### src/rtl/mod_result_bcd_if.sv
// Handshake bundle for the remainder-to-BCD stage: operand input and BCD result output.
// The master side is the producer/consumer environment; the slave side is the converter.
interface mod_result_bcd_if #(
  parameter int WIDTH  = 16,
  parameter int DIGITS = 5
);
  logic                  in_valid;
  logic                  in_ready;
  logic [WIDTH-1:0]      in_data;
  logic                  out_valid;
  logic                  out_ready;
  logic [4*DIGITS-1:0]   out_bcd;
  logic [2:0]            out_ndigits;

  modport master (
    output in_valid, in_data, out_ready,
    input  in_ready, out_valid, out_bcd, out_ndigits
  );

  modport slave (
    input  in_valid, in_data, out_ready,
    output in_ready, out_valid, out_bcd, out_ndigits
  );
endinterface

### src/rtl/mod_result_bcd.sv
// Iterative double-dabble converter: unsigned remainder word to packed BCD, one bit per clock,
// with a held result and significant-digit count for the 7-segment display path.
module mod_result_bcd #(
  parameter int WIDTH  = 16,
  parameter int DIGITS = 5
) (
  input  logic              clk,
  input  logic              rst,
  mod_result_bcd_if.slave   bus
);
  localparam int CW = $clog2(WIDTH + 1);
  localparam int BW = 4 * DIGITS;

  typedef enum logic [1:0] {IDLE, SHIFT, DONE} state_t;

  state_t          state_q, state_d;
  logic [WIDTH-1:0] bin_q, bin_d;
  logic [BW-1:0]   bcd_q, bcd_d;
  logic [CW-1:0]   cnt_q, cnt_d;
  logic [BW-1:0]   out_bcd_q, out_bcd_d;
  logic [2:0]      nd_q, nd_d;
  logic            out_valid_q, out_valid_d;

  logic [BW-1:0]       bcd_adj;
  logic [BW+WIDTH-1:0] shift_w;
  logic [BW-1:0]       shift_bcd;
  logic [WIDTH-1:0]    shift_bin;
  logic [2:0]          nd_calc;

  // Add-3 correction keeps every digit at or below 9 once the shift is applied.
  generate
    for (genvar gi = 0; gi < DIGITS; gi++) begin : g_adj
      assign bcd_adj[4*gi +: 4] = (bcd_q[4*gi +: 4] >= 4'd5) ? bcd_q[4*gi +: 4] + 4'd3
                                                              : bcd_q[4*gi +: 4];
    end
  endgenerate

  assign shift_w   = {bcd_adj, bin_q} << 1;
  assign shift_bcd = shift_w[BW+WIDTH-1 : WIDTH];
  assign shift_bin = shift_w[WIDTH-1:0];

  always_comb begin
    nd_calc = 3'd1;
    for (int i = 0; i < DIGITS; i++) begin
      if (shift_bcd[4*i +: 4] != 4'd0) nd_calc = 3'(i + 1);
    end
  end

  always_comb begin
    state_d     = state_q;
    bin_d       = bin_q;
    bcd_d       = bcd_q;
    cnt_d       = cnt_q;
    out_bcd_d   = out_bcd_q;
    nd_d        = nd_q;
    out_valid_d = out_valid_q;
    case (state_q)
      IDLE: begin
        if (bus.in_valid) begin
          bin_d   = bus.in_data;
          bcd_d   = '0;
          cnt_d   = CW'(WIDTH);
          state_d = SHIFT;
        end
      end
      SHIFT: begin
        bcd_d = shift_bcd;
        bin_d = shift_bin;
        cnt_d = cnt_q - 1'b1;
        // Last iteration: publish the freshly shifted value directly.
        if (cnt_q == CW'(1)) begin
          out_bcd_d   = shift_bcd;
          nd_d        = nd_calc;
          out_valid_d = 1'b1;
          state_d     = DONE;
        end
      end
      DONE: begin
        if (bus.out_ready) begin
          out_valid_d = 1'b0;
          state_d     = IDLE;
        end
      end
      default: state_d = IDLE;
    endcase
  end

  always_ff @(posedge clk) begin
    if (rst) begin
      state_q     <= IDLE;
      bin_q       <= '0;
      bcd_q       <= '0;
      cnt_q       <= '0;
      out_bcd_q   <= '0;
      nd_q        <= 3'd1;
      out_valid_q <= 1'b0;
    end else begin
      state_q     <= state_d;
      bin_q       <= bin_d;
      bcd_q       <= bcd_d;
      cnt_q       <= cnt_d;
      out_bcd_q   <= out_bcd_d;
      nd_q        <= nd_d;
      out_valid_q <= out_valid_d;
    end
  end

  assign bus.in_ready    = (state_q == IDLE);
  assign bus.out_valid   = out_valid_q;
  assign bus.out_bcd     = out_bcd_q;
  assign bus.out_ndigits = nd_q;
endmodule
### src/flat_wrapper.sv
// flat-port wrapper written by rule: the top's interface ports become plain ports
module mod_result_bcd_flat 
#(
  parameter int WIDTH  = 16,
  parameter int DIGITS = 5
)
  (clk, rst, bus_in_valid, bus_in_data, bus_out_ready, bus_in_ready, bus_out_valid, bus_out_bcd, bus_out_ndigits);
  mod_result_bcd_if #(.WIDTH(WIDTH), .DIGITS(DIGITS)) bus_i ();
  input  logic clk;
  input  logic rst;
  input wire logic [$bits(bus_i.in_valid)-1:0] bus_in_valid;
  input wire logic [$bits(bus_i.in_data)-1:0] bus_in_data;
  input wire logic [$bits(bus_i.out_ready)-1:0] bus_out_ready;
  output wire logic [$bits(bus_i.in_ready)-1:0] bus_in_ready;
  output wire logic [$bits(bus_i.out_valid)-1:0] bus_out_valid;
  output wire logic [$bits(bus_i.out_bcd)-1:0] bus_out_bcd;
  output wire logic [$bits(bus_i.out_ndigits)-1:0] bus_out_ndigits;
  assign bus_i.in_valid = bus_in_valid;
  assign bus_i.in_data = bus_in_data;
  assign bus_i.out_ready = bus_out_ready;
  assign bus_in_ready = bus_i.in_ready;
  assign bus_out_valid = bus_i.out_valid;
  assign bus_out_bcd = bus_i.out_bcd;
  assign bus_out_ndigits = bus_i.out_ndigits;
  mod_result_bcd #(.WIDTH(WIDTH), .DIGITS(DIGITS)) u_core (.clk(clk), .rst(rst), .bus(bus_i));
endmodule
### config.mk
export PLATFORM = ihp-sg13g2
export DESIGN_NAME = mod_result_bcd_flat
export DESIGN_NICKNAME = d
export VERILOG_FILES = /design/src/rtl/mod_result_bcd_if.sv /design/src/rtl/mod_result_bcd.sv /design/src/flat_wrapper.sv
export SDC_FILE = /design/constraint.sdc
export NUM_CORES = 1
export LEC_CHECK = 0
export BUFFER_PORTS_ARGS = -buffer_cell sg13g2_buf_2
export CAP_MARGIN = 20
export CORE_MARGIN = 24
export CORE_UTILIZATION = 53
export CTS_BUF_LIST = sg13g2_buf_8
export CTS_CLUSTER_DIAMETER = 60
export DETAILED_ROUTE_END_ITERATION = 10
export PLACE_DENSITY = 0.87
export SETUP_SLACK_MARGIN = 0.4
export SLEW_MARGIN = 25
export SYNTH_ARGS = -nofsm -noshare
export SYNTH_HDL_FRONTEND = slang
export SYNTH_SLANG_ARGS = --single-unit
### constraint.sdc
create_clock -name clk -period 1.04 [get_ports clk]
set_input_delay 0.104 -clock clk [delete_from_list [all_inputs] [get_ports clk]]
set_output_delay 0.104 -clock clk [all_outputs]
set_load 0.03 [all_outputs]
==> results of run 1 <==
-- stage by stage --
step                cell area [sq um]  cells  hold slack [ps]  setup WS, ps  util (%)
floorplan                        7134    472            259.4         56.48         -
global placement                 7535    545            288.5        -3.519     65.63
detailed placement               7535    545            288.4        -45.17     65.63
CTS                              9299    605            38.89       -0.1177     80.99
global route                     9928    635            32.06        -206.0     86.47
finish                           9928    635            63.74        -133.5     86.47
-- metal layers --
metal	wire (microns)	GRT usage [%]
Metal4	3776	1.873
Metal2	9771	26.85
Metal3	7350	11.99
Metal5	90	0
-- cell type report --
| class | instances | area [sq um] | share of cell area, % |
|---|---|---|---|
| tie | 67 | 486.3 | 4.898 |
| clock buffer | 17 | 401.0 | 4.039 |
| timing repair buffer | 159 | 2351 | 23.68 |
| sequential | 67 | 3344 | 33.68 |
| inverter | 10 | 56.25 | 0.5665 |
| multi-input combinational | 300 | 3208 | 32.31 |
| clock inverter | 15 | 81.65 | 0.8224 |
-- power groups by stage --
stage,Combinational (mW),Sequential [mW],Clock (mW)
global placement,0.427,3.66,0
CTS,0.691,3.65,2.03
global route,0.919,3.67,2.23
detailed placement,0.440,3.67,0
floorplan,0.358,3.67,0
finish,0.869,3.66,2.10
-- worst max-delay path, delay by kind of cell, from the launching register on --
kind / cells / cell delay (ps)
AND/OR/NAND/NOR: 3 / 440
AO/OA/AOI/OAI: 1 / 110
flip-flops: 1 / 200
buffers and inverters: 2 / 260
-- state kept, by name, indices dropped and copies added (netlist names) --
name                    flops
u_core.cnt_q                5
u_core.bcd_q               20
u_core.bus.out_bcd         20
u_core.bin_q               16
u_core.bus.out_ndigits      3
u_core.bus.out_valid        1
u_core.state_q              2
-- timing repair --
action | in CTS | in global routing
resized for setup | 164 | 84
hold buffers | 0 | 0
endpoints found under the hold margin | 0 | 0
setup endpoints to repair | 91 | 92
setup buffers | 28 | 30
pin swaps | 30 | 36
-- final timing paths --
| check | from | to | slack [ps] | cells past startpoint |
|---|---|---|---|---|
| max | u_core.cnt_q[3] | u_core.bus.out_ndigits[2] | -130 | 6 |
| min | rst | u_core.bus.out_bcd[4] | 60 | 2 |
| max reg2reg | u_core.cnt_q[3] | u_core.bus.out_ndigits[2] | -130 | 6 |
| min reg2reg | u_core.bin_q[13] | u_core.bin_q[13] | 310 | 2 |
-- cell usage in the layout, fill, tap and decap left out, types with 2 or more instances in the layout --
cell type  instances
buf_1             55
a21o_1             6
xnor2_1            5
nor2b_2            3
nor4_2             2
buf_16             8
nor3_2            16
nand2_1           27
dfrbpq_2          34
and2_1             2
inv_1             24
nor2_2            27
nor3_1            10
mux2_1             6
a21oi_2           38
nand2_2           30
a22oi_1           20
a21oi_1           14
nand3_1            6
nor2_1            48
o21ai_1           27
buf_2             44
dfrbpq_1          33
nor2b_1            4
buf_8             65
nand2b_1           4
tiehi             67
buf_4              4
-- logic make-up (layout without fill, tap and decap cells) --
family | Yosys count | after routing | share of synthesized area [%]
flip-flops | 67 | 67 | 52.20
other | 1 | 67 | 0.1154
AND/OR/NAND/NOR | 183 | 183 | 23.26
AO/OA/AOI/OAI | 106 | 106 | 16.29
buffers and inverters | 38 | 201 | 5.252
XOR/XNOR | 5 | 5 | 1.154
multiplexers | 6 | 6 | 1.731
==> results.txt, run 1 <==
Most frequent cell after synthesis - nor2_1
Synth cell types - 30
Setup TNS - -3592 ps
Skew-Pair Late Insertion Delay - 230 ps
DRC violations left - 0
Wire length per cell - 33.05 microns
Sequential Power Share - 55.2%
Mapped Area - 6289 sq um
PD cells - 668.3 nW/um^2
Sw Ratio - 20.66%
Worst Setup Path Type - register to register
Gate Count Post-Synth - 406
Ys Warns - 1
Crit path DAT - 1250 ps
Synth Flop Type - dfrbpq_1
WP data required - 1120 ps
Diodes inserted - 0
Remaining Overflow, GRT - 0
Die height - 156.9 microns
Design Power - 6.636 mW
Synth Register Bits - 67
Pint - 5.265 mW
Share of cells above drive strength 1 - 42.99%
Clock Path Buffers - 2
IO Count - 45
Row count - 28
N_taps - 0
Max Clock Freq - 0.8522 GHz
Violated checks - fanout limit, setup timing
TritonCTS clock tree - built
Final setup margin - -133.5 ps
Max-cap check violation count - 0
Status - finished with violations
Combinational share of power - 13.1%
Count of final setup violators - 62
Critical-path cell list - nor4_2 -> nand3_1 -> buf_4 -> nor3_2 -> buf_1 -> a221oi_1
Clock Power Share - 31.7%
Reg clk slew, reported paths - 30 ps
Crit path max fanout - 5
Sequential fraction of the synthesis area - 52.20%
Max stage delay cell, worst path - dfrbpq_2
Vias in the first global route - 3,816
Total track usage - 9.670%
CTS Sinks - 67
Switching pwr - 1.371 mW
Nature of the critical path startpoint - register
First-pass GRT wire length - 26,240 microns
Relative slew slack - 89.66%
Dpl hpwl - 9176 microns
Die area - 24,630 sq um
RSZ-0062 raised after global routing - yes
Fin crit share - 112.8%
Via density - 6.759
DRT iter0 DRCs - 612
Syn avg cell area - 15.49 sq um
Min-delay worst type - input pin to register
Drt pass-1 iters - 5
Nets - 642
Peak VDD IR - 0.009332 V
Area leader, netlist - dfrbpq_1
Port bufs - 44
Slew @ Worst Pin - 259.3 ps
Max-fanout violation count - 1
Vias - 4,292
Leakage - 219.6 nW
Synth cell count leaders - nor2_1 (74), dfrbpq_1 (67), nand2_1 (57)
Top cell type's share of synthesized area - 52.20%
Fillers - 292
Drt total wl - 20,990 microns
CTS Root Buffer Type - buf_8
Largest cells by area after synthesis - dfrbpq_1 (52%), nor2_1 (8.5%), a21oi_1 (7.5%)
Slowest stage delay, CP - 200 ps
DIE WIDTH - 156.9 microns
Area Overhead vs Synth - 57.88%
Largest net degree at the start of global routing - 17
Worst Skew - 9.390 ps
Fin crit period - 1174 ps
Routability cong. - 0.4710
Max Slew Vio Count - 0
Initial antenna violation count - 0
Fin. Hold Viols - 0
Initial Util - 54.77%
CTS buffer count - 17
Crit. End Element - register
Core area - 11,480 sq um
Antenna-violating nets left - 0
H-tree depth - 4
Note: power is estimated with default switching activity, not from simulation.
==> run 2: changes to the inputs <==
--- a/config.mk
+++ b/config.mk
@@ -8,3 +8,3 @@
 export BUFFER_PORTS_ARGS = -buffer_cell sg13g2_buf_2
-export CAP_MARGIN = 20
+export CAP_MARGIN = 30
 export CORE_MARGIN = 24
@@ -20 +20,2 @@
 export SYNTH_SLANG_ARGS = --single-unit
+export TNS_END_PERCENT = 5
==> constraint.sdc (replaced) <==
create_clock -name clk -period 1.04 [get_ports clk]
set_input_delay 0 -clock clk [delete_from_list [all_inputs] [get_ports clk]]
set_output_delay 0 -clock clk [all_outputs]
set_load 0.03 [all_outputs]
==> run 2 against run 1 <==
The run still ends with fanout limit, setup timing unresolved. Register-to-register slack worse by 30 ps. Via count is 19% lower. Global-route usage is 1.7 points lower. Clock-buffer cell count stayed put. Critical path type unchanged. Worst setup slack worse by 30 ps. Critical endpoint is now u_core.state_q[0].
==> results.txt, run 2 (synthesis results as in run 1) <==
Die area - 24,630 sq um (unchanged)
Remaining Overflow, GRT - 0 (unchanged)
Max stage delay cell, worst path - nor4_2 (was dfrbpq_2)
Max-fanout violation count - 1 (unchanged)
Core area - 11,480 sq um (unchanged)
Min-delay worst type - input pin to register (unchanged)
Max-cap check violation count - 0 (unchanged)
Share of cells above drive strength 1 - 28.64% (was 42.99%)
CP bufs+invs - 6 (was 2)
IO Count - 45 (unchanged)
Nets - 599 (was 642)
Slew @ Worst Pin - 268.3 ps (was 259.3 ps)
Reg clk slew, reported paths - 30 ps (about the same)
Vias - 3,497 (was 4,292)
PD cells - 728.6 nW/um^2 (was 668.3 nW/um^2)
DRC violations left - 0 (unchanged)
Status - finished with violations (unchanged)
Via density - 5.927 (was 6.759)
Setup TNS - -2171 ps (was -3592 ps)
Max Slew Vio Count - 0 (unchanged)
Violated checks - fanout limit, setup timing (unchanged)
GR peak layer - Metal2 (unchanged)
CTS Sinks - 67 (unchanged)
Peak VDD IR - 0.009778 V (was 0.009332 V)
Dpl hpwl - 9336 microns (was 9176 microns)
Count of final setup violators - 43 (was 62)
CTS Root Buffer Type - buf_8 (unchanged)
Drt pass-1 iters - 5 (unchanged)
Area post-placement - 7388 sq um (was 7535 sq um)
Worst Skew - 6.263 ps (was 9.390 ps)
Drt total wl - 14,010 microns (was 20,990 microns)
H-tree depth - 4 (unchanged)
Commonest cells after routing, fill and taps aside - tiehi (67), nor2_1 (61), buf_2 (60), dfrbpq_1 (60), nand2_1 (49) (was tiehi (67), buf_8 (65), buf_1 (55), nor2_1 (48), buf_2 (44))
Crit. End Element - register (unchanged)
Vias in the first global route - 3,444 (was 3,816)
Max Clock Freq - 0.8312 GHz (was 0.8522 GHz)
Crit path DAT - 1310 ps (was 1250 ps)
Antenna-violating nets left - 0 (unchanged)
Metal2 usage - 22.12% (was 26.85%)
Row count - 28 (unchanged)
Metal4 Use GR - 0.5620% (was 1.873%)
Fin crit share - 115.7% (was 112.8%)
Fin. Hold Viols - 0 (unchanged)
Nature of the critical path startpoint - register (unchanged)
Relative slew slack - 89.30% (was 89.66%)
Slowest stage delay, CP - 250 ps (was 200 ps)
CTS buffer count - 17 (unchanged)
DRT iter0 DRCs - 436 (was 612)
Largest net degree at the start of global routing - 17 (unchanged)
Clock Path Buffers - 2 (unchanged)
Die height - 156.9 microns (unchanged)
Initial Util - 54.77% (unchanged)
Routability cong. - 0.4631 (was 0.4710)
Final Instance Area - 8593 sq um (was 9928 sq um)
DIE WIDTH - 156.9 microns (unchanged)
WP data required - 1150 ps (was 1120 ps)
Fin cells - 590 (was 635)
Fin crit period - 1203 ps (was 1174 ps)
Total track usage - 7.992% (was 9.670%)
Diodes inserted - 0 (unchanged)
Fillers - 460 (was 292)
Port bufs - 44 (unchanged)
Fin Hold WS - 19.68 ps (was 63.74 ps)
Area Overhead vs Synth - 36.64% (was 57.88%)
TritonCTS clock tree - built (unchanged)
Final setup margin - -163.1 ps (was -133.5 ps)
N_taps - 0 (unchanged)
RSZ-0062 raised after global routing - yes (unchanged)
Delay-heaviest family, CP - buffers and inverters (was simple AND/OR/NAND/NOR gates)
Critical-path cell list - nor4_2 -> buf_1 -> buf_2 -> buf_1 -> buf_2 -> buf_2 -> buf_2 -> and3_1 -> nor3_1 (was nor4_2 -> nand3_1 -> buf_4 -> nor3_2 -> buf_1 -> a221oi_1)
Metal3 Use GR - 10.72% (was 11.99%)
Crit path max fanout - 4 (was 5)
Skew-Pair Late Insertion Delay - 230 ps (about the same)
Util after Layout - 74.84% (was 86.47%)
Most frequent CP cell - buf_2
First-pass GRT wire length - 22,130 microns (was 26,240 microns)
Placed Cells - 545 (unchanged)
Leakage - 249.0 nW (was 219.6 nW)
Worst Setup Path Type - register to register (unchanged)
Commonest non-fill, non-tap cell in the layout - tiehi (unchanged)
Wire length per cell - 23.74 microns (was 33.05 microns)
Initial antenna violation count - 0 (unchanged)
==> run 2: worst paths after layout <==
kind	start	slack (ps)	depth (start not counted)	end
max	u_core.cnt_q[2]	-160	9	u_core.state_q[0]
min	bus_in_data[13]	20	5	u_core.bin_q[13]
max reg2reg	u_core.cnt_q[2]	-160	9	u_core.state_q[0]
min reg2reg	u_core.bin_q[12]	300	2	u_core.bin_q[12]
==> run 2: report_power, final <==
part | switching (mW) | total, mW | internal (mW)
clock network | 0.774 | 2.00 | 1.22
registers | 0.0469 | 3.65 | 3.60
logic | 0.335 | 0.615 | 0.279
total | 1.16 | 6.26 | 5.10
==> run 2: worst register-to-register path, delay by kind of cell (launching register included) <==
kind / cells / stage delay [ps]
simple gates: 3 / 410
flops: 1 / 200
buf+inv: 6 / 480
==> run 2: timing repair <==
| item | in CTS | in global routing |
|---|---|---|
| hold buffers | 1 | 0 |
| hold endpoints to repair | 1 | 0 |
| pin swaps | 48 | 12 |
| resized for setup | 103 | 9 |
| setup buffers | 13 | 1 |
| setup endpoints to repair | 68 | 68 |
==> run 2: per-stage QoR <==
stage | total power, mW | setup WS, ps
3_3_place_gp | 4.058 | -13.76
5_1_grt | 6.460 | -187.1
3_5_place_dp | 4.073 | -46.09
2_1_floorplan | 3.931 | 52.91
4_1_cts | 6.219 | -9.447
6_report | 6.261 | -163.1
==> run 2: area by class of cell <==
class / instances / area [sq um] / area share, %
Sequential cell: 67 / 3295 / 38.34
Multi-Input combinational cell: 300 / 2957 / 34.42
Timing Repair Buffer: 116 / 1328 / 15.46
Tie cell: 67 / 486.3 / 5.659
Clock buffer: 17 / 401.0 / 4.666
Clock inverter: 13 / 70.76 / 0.8235
Inverter: 10 / 54.43 / 0.6334
==> run 2: metal layers <==
metal,vias to the layer above,wire [microns]
Metal5,-,25
Metal4,6,988
Metal3,168,5260
Metal2,1600,7735
Metal1,1723,-
==> run 3: changes to the inputs <==
- ABC_AREA: default -> 1
- SETUP_SLACK_MARGIN: 0.4 -> default
==> run 3 against run 2 <==
The run still ends with fanout limit, setup timing unresolved. Critical path depth shrank 1. Flip-flop and latch count stayed put. Clock-buffer cell count unchanged. Worst hold slack worse by 2.9 ps. Utilization is 1.2 points lower. Total power down 2.8%. Synthesized area shrank 3.4%. Combinational power is 26% lower. Largest power group unchanged.
==> results.txt, run 3 <==
CTS Root Buffer Type - buf_8 (unchanged)
Count of final setup violators - 4 (was 43)
Synth Register Bits - 67 (unchanged)
H-tree depth - 4 (unchanged)
Commonest non-fill, non-tap cell in the layout - tiehi (unchanged)
Placed Cells - 535 (was 545)
Total track usage - 7.366% (was 7.992%)
WL Metal2 - 7174 microns (was 7735 microns)
Largest cells by area after synthesis - dfrbpq_1 (54%), a21oi_1 (10%), nand2_1 (8.7%) (was dfrbpq_1 (52%), nor2_1 (8.5%), a21oi_1 (7.5%))
Hold Path Sink - u_core.bin_q[13] (unchanged)
Fin cells - 592 (was 590)
DIE WIDTH - 155.1 microns (was 156.9 microns)
Sequential Power Share - 60.2% (was 58.3%)
Design Power - 6.084 mW (was 6.261 mW)
Via density - 5.576 (was 5.927)
Final setup margin - -44.27 ps (was -163.1 ps)
Diodes inserted - 0 (unchanged)
FF-to-FF Start - u_core.bcd_q[16] (was u_core.cnt_q[2])
Crit. End Element - register (unchanged)
FF-to-FF End - u_core.bus.out_ndigits[2] (was u_core.state_q[0])
Worst Skew - 2.466 ps (was 6.263 ps)
Wire length per cell - 22.15 microns (was 23.74 microns)
Critical-path cell list - o21ai_1 -> nand2_2 -> xnor2_1 -> nor2_1 -> nand2_2 -> nor2_2 -> buf_1 -> nor2_1 (was nor4_2 -> buf_1 -> buf_2 -> buf_1 -> buf_2 -> buf_2 -> buf_2 -> and3_1 -> nor3_1)
Commonest cells after routing, fill and taps aside - tiehi (67), a21oi_1 (66), nand2_1 (61), dfrbpq_1 (58), buf_2 (57) (was tiehi (67), nor2_1 (61), buf_2 (60), dfrbpq_1 (60), nand2_1 (49))
Top cell type's share of synthesized area - 54.02% (was 52.20%)
Routability cong. - 0.4995 (was 0.4631)
R2r setup slk - -40 ps (was -160 ps)
CTS buffer count - 17 (unchanged)
Wire length on Metal4 - 887 microns (was 988 microns)
Slowest stage delay, CP - 190 ps (was 250 ps)
Fin. Hold Viols - 0 (unchanged)
Die height - 155.1 microns (was 156.9 microns)
Drt pass-1 iters - 4 (was 5)
Max stage delay cell, worst path - dfrbpq_2 (was nor4_2)
Synth cell types - 27 (was 30)
Largest net degree at the start of global routing - 17 (unchanged)
Peak VDD IR - 0.006291 V (was 0.009778 V)
Clock Power Share - 32.3% (was 31.9%)
Nature of the critical path startpoint - register (unchanged)
Port bufs - 44 (unchanged)
Switching pwr - 1.072 mW (was 1.156 mW)
TritonCTS clock tree - built (unchanged)
Violated checks - fanout limit, setup timing (unchanged)
Area Overhead vs Synth - 32.37% (was 36.64%)
Antenna-violating nets left - 0 (unchanged)
Relative slew slack - 92.88% (was 89.30%)
Sequential fraction of the synthesis area - 54.02% (was 52.20%)
Clock Path Buffers - 2 (unchanged)
N_taps - 0 (unchanged)
Share of cells above drive strength 1 - 22.64% (was 28.64%)
Remaining Overflow, GRT - 0 (unchanged)
Sw Ratio - 17.62% (was 18.47%)
Pint - 5.012 mW (was 5.105 mW)
Synth cell count leaders - nand2_1 (73), a21oi_1 (70), dfrbpq_1 (67) (was nor2_1 (74), dfrbpq_1 (67), nand2_1 (57))
Status - finished with violations (unchanged)
Max Slew Vio Count - 0 (unchanged)
PD cells - 756.4 nW/um^2 (was 728.6 nW/um^2)
Die area - 24,050 sq um (was 24,630 sq um)
DRC violations left - 0 (unchanged)
Vias in the first global route - 3,162 (was 3,444)
Critical hold path startpoint - bus_in_data[13] (unchanged)
Slew @ Worst Pin - 178.5 ps (was 268.3 ps)
Min-delay worst type - input pin to register (unchanged)
Area leader, netlist - dfrbpq_1 (unchanged)
Initial antenna violation count - 0 (unchanged)
Crit path DAT - 1190 ps (was 1310 ps)
Metal3 WL - 5051 microns (was 5260 microns)
First-pass GRT wire length - 19,910 microns (was 22,130 microns)
Reg clk slew, reported paths - 30 ps (about the same)
WP data required - 1150 ps (about the same)
Most frequent cell after synthesis - nand2_1 (was nor2_1)
Mapped Area - 6076 sq um (was 6289 sq um)
Worst Reg2Reg Path Length in Cells - 8 (was 9)
IO Count - 45 (unchanged)
Synth Flop Type - dfrbpq_1 (unchanged)
Min-Delay Path Depth - 3 (was 5)
Max-cap check violation count - 0 (unchanged)
RSZ-0062 raised after global routing - yes (unchanged)
Syn avg cell area - 15.31 sq um (was 15.49 sq um)
Crit path max fanout - 4 (unchanged)
Vias - 3,301 (was 3,497)
Worst Setup Path Type - register to register (unchanged)
CTS Sinks - 67 (unchanged)
Drt total wl - 13,110 microns (was 14,010 microns)
Fillers - 459 (was 460)
Dpl hpwl - 9505 microns (was 9336 microns)
Gate Count Post-Synth - 397 (was 406)
Place WS - -65.46 ps (was -46.09 ps)
Fin crit period - 1084 ps (was 1203 ps)
Core area - 10,920 sq um (was 11,480 sq um)
DRT iter0 DRCs - 202 (was 436)
Max Clock Freq - 0.9223 GHz (was 0.8312 GHz)
Initial Util - 55.62% (was 54.77%)
Nets - 601 (was 599)
Ys Warns - 1 (unchanged)
Combinational share of power - 7.5% (was 9.8%)
Fin crit share - 104.3% (was 115.7%)
Max-fanout violation count - 1 (unchanged)
Delay-heaviest family, CP - simple AND/OR/NAND/NOR gates (was buffers and inverters)
Skew-Pair Late Insertion Delay - 220 ps (was 230 ps)
Leakage - 237.7 nW (was 249.0 nW)
CP bufs+invs - 1 (was 6)
Row count - 27 (was 28)
run 3: cell types whose count changed in the layout (fill, tap and decap cells not counted), sizes merged, moves of 6 or more:
cell | before | now
nor2 | 75 | 36
a21oi | 52 | 71
inv | 23 | 51
mux2 | 6 | 0
a22oi | 20 | 14
a21o | 6 | 0
nor3 | 26 | 6
nand2 | 57 | 77
run 3: logic make-up (layout without fill, tap and decap cells):
kind of cell | Yosys count | after routing | share of synthesized area, %
buffers and inverters | 57 | 186 | 6.480
other | 1 | 67 | 0.1194
xor gates and xnor gates | 8 | 8 | 1.911
and+or+nand+nor | 149 | 149 | 19.71
DFF | 67 | 67 | 54.02
AOI/OAI and AO/OA | 115 | 115 | 17.76
run 3: final cells by class:
cell class	instances	area (sq um)	share of cell area [%]
timing repair buffer	118	1081	13.44
clock buffer	17	401.0	4.985
multi-input combinational	272	2480	30.84
inverter	38	225.0	2.797
sequential	67	3299	41.01
clock inverter	13	70.76	0.8798
tie	67	486.3	6.046
run 3: timing repair:
| action | in CTS | in global routing |
|---|---|---|
| pin swaps | 1 | 20 |
| hold buffers | 6 | 0 |
| hold endpoints to repair | 7 | 0 |
| setup buffers | 1 | 20 |
| setup endpoints to repair | 16 | 55 |
| gates resized for setup | 5 | 46 |
run 3: worst reg2reg max path, stage delays in order (launching register included):
cell      delay (ps)
dfrbpq_2         190
o21ai_1          160
nand2_2          100
xnor2_1          140
nor2_1           110
nand2_2           80
nor2_2            80
buf_1             90
nor2_1            30
run 3: through the flow:
| step | util (%) | hold slack, ps | instance area [sq um] | TNS (ps) |
|---|---|---|---|---|
| floorplan | - | 137.7 | 6555 | 0 |
| global placement | 65.50 | 187.2 | 7156 | -15.21 |
| detailed placement | 65.50 | 190.8 | 7156 | -167.7 |
| CTS | 70.87 | 4.061 | 7742 | -74.82 |
| global route | 73.63 | 10.49 | 8043 | -1934 |
| finish | 73.63 | 16.79 | 8043 | -134.5 |
run 3: routing by layer:
layer	track usage [%]	up-vias	part of all wire, %
Metal5	0	-	0
Metal3	10.51	160	39
Metal1	-	1674	-
Metal4	0.1141	0	6.8
Metal2	19.95	1467	55
run 3: power groups by stage:
stage / clock network, mW / logic (mW) / registers (mW)
after global placement: 0 / 0.385 / 3.68
after floorplan: 0 / 0.238 / 3.70
after CTS: 2.00 / 0.422 / 3.66
after global routing: 2.12 / 0.503 / 3.67
after detailed placement: 0 / 0.401 / 3.69
final: 1.97 / 0.456 / 3.66
run 3: how the worst max path moves through the flow:
stage	slack, ps	from	depth (start not counted)	endpoint
2_1_floorplan	80	u_core.cnt_q[0]	10	u_core.bus.out_ndigits[1]
3_3_place_gp	-10	u_core.bcd_q[5]	11	u_core.bus.out_ndigits[0]
3_5_place_dp	-70	u_core.bcd_q[5]	9	u_core.bus.out_ndigits[1]
4_1_cts	-40	u_core.bcd_q[17]	8	u_core.bus.out_ndigits[1]
5_1_grt	-120	u_core.bcd_q[17]	8	u_core.bus.out_ndigits[2]
6_report	-40	u_core.bcd_q[16]	8	u_core.bus.out_ndigits[2]
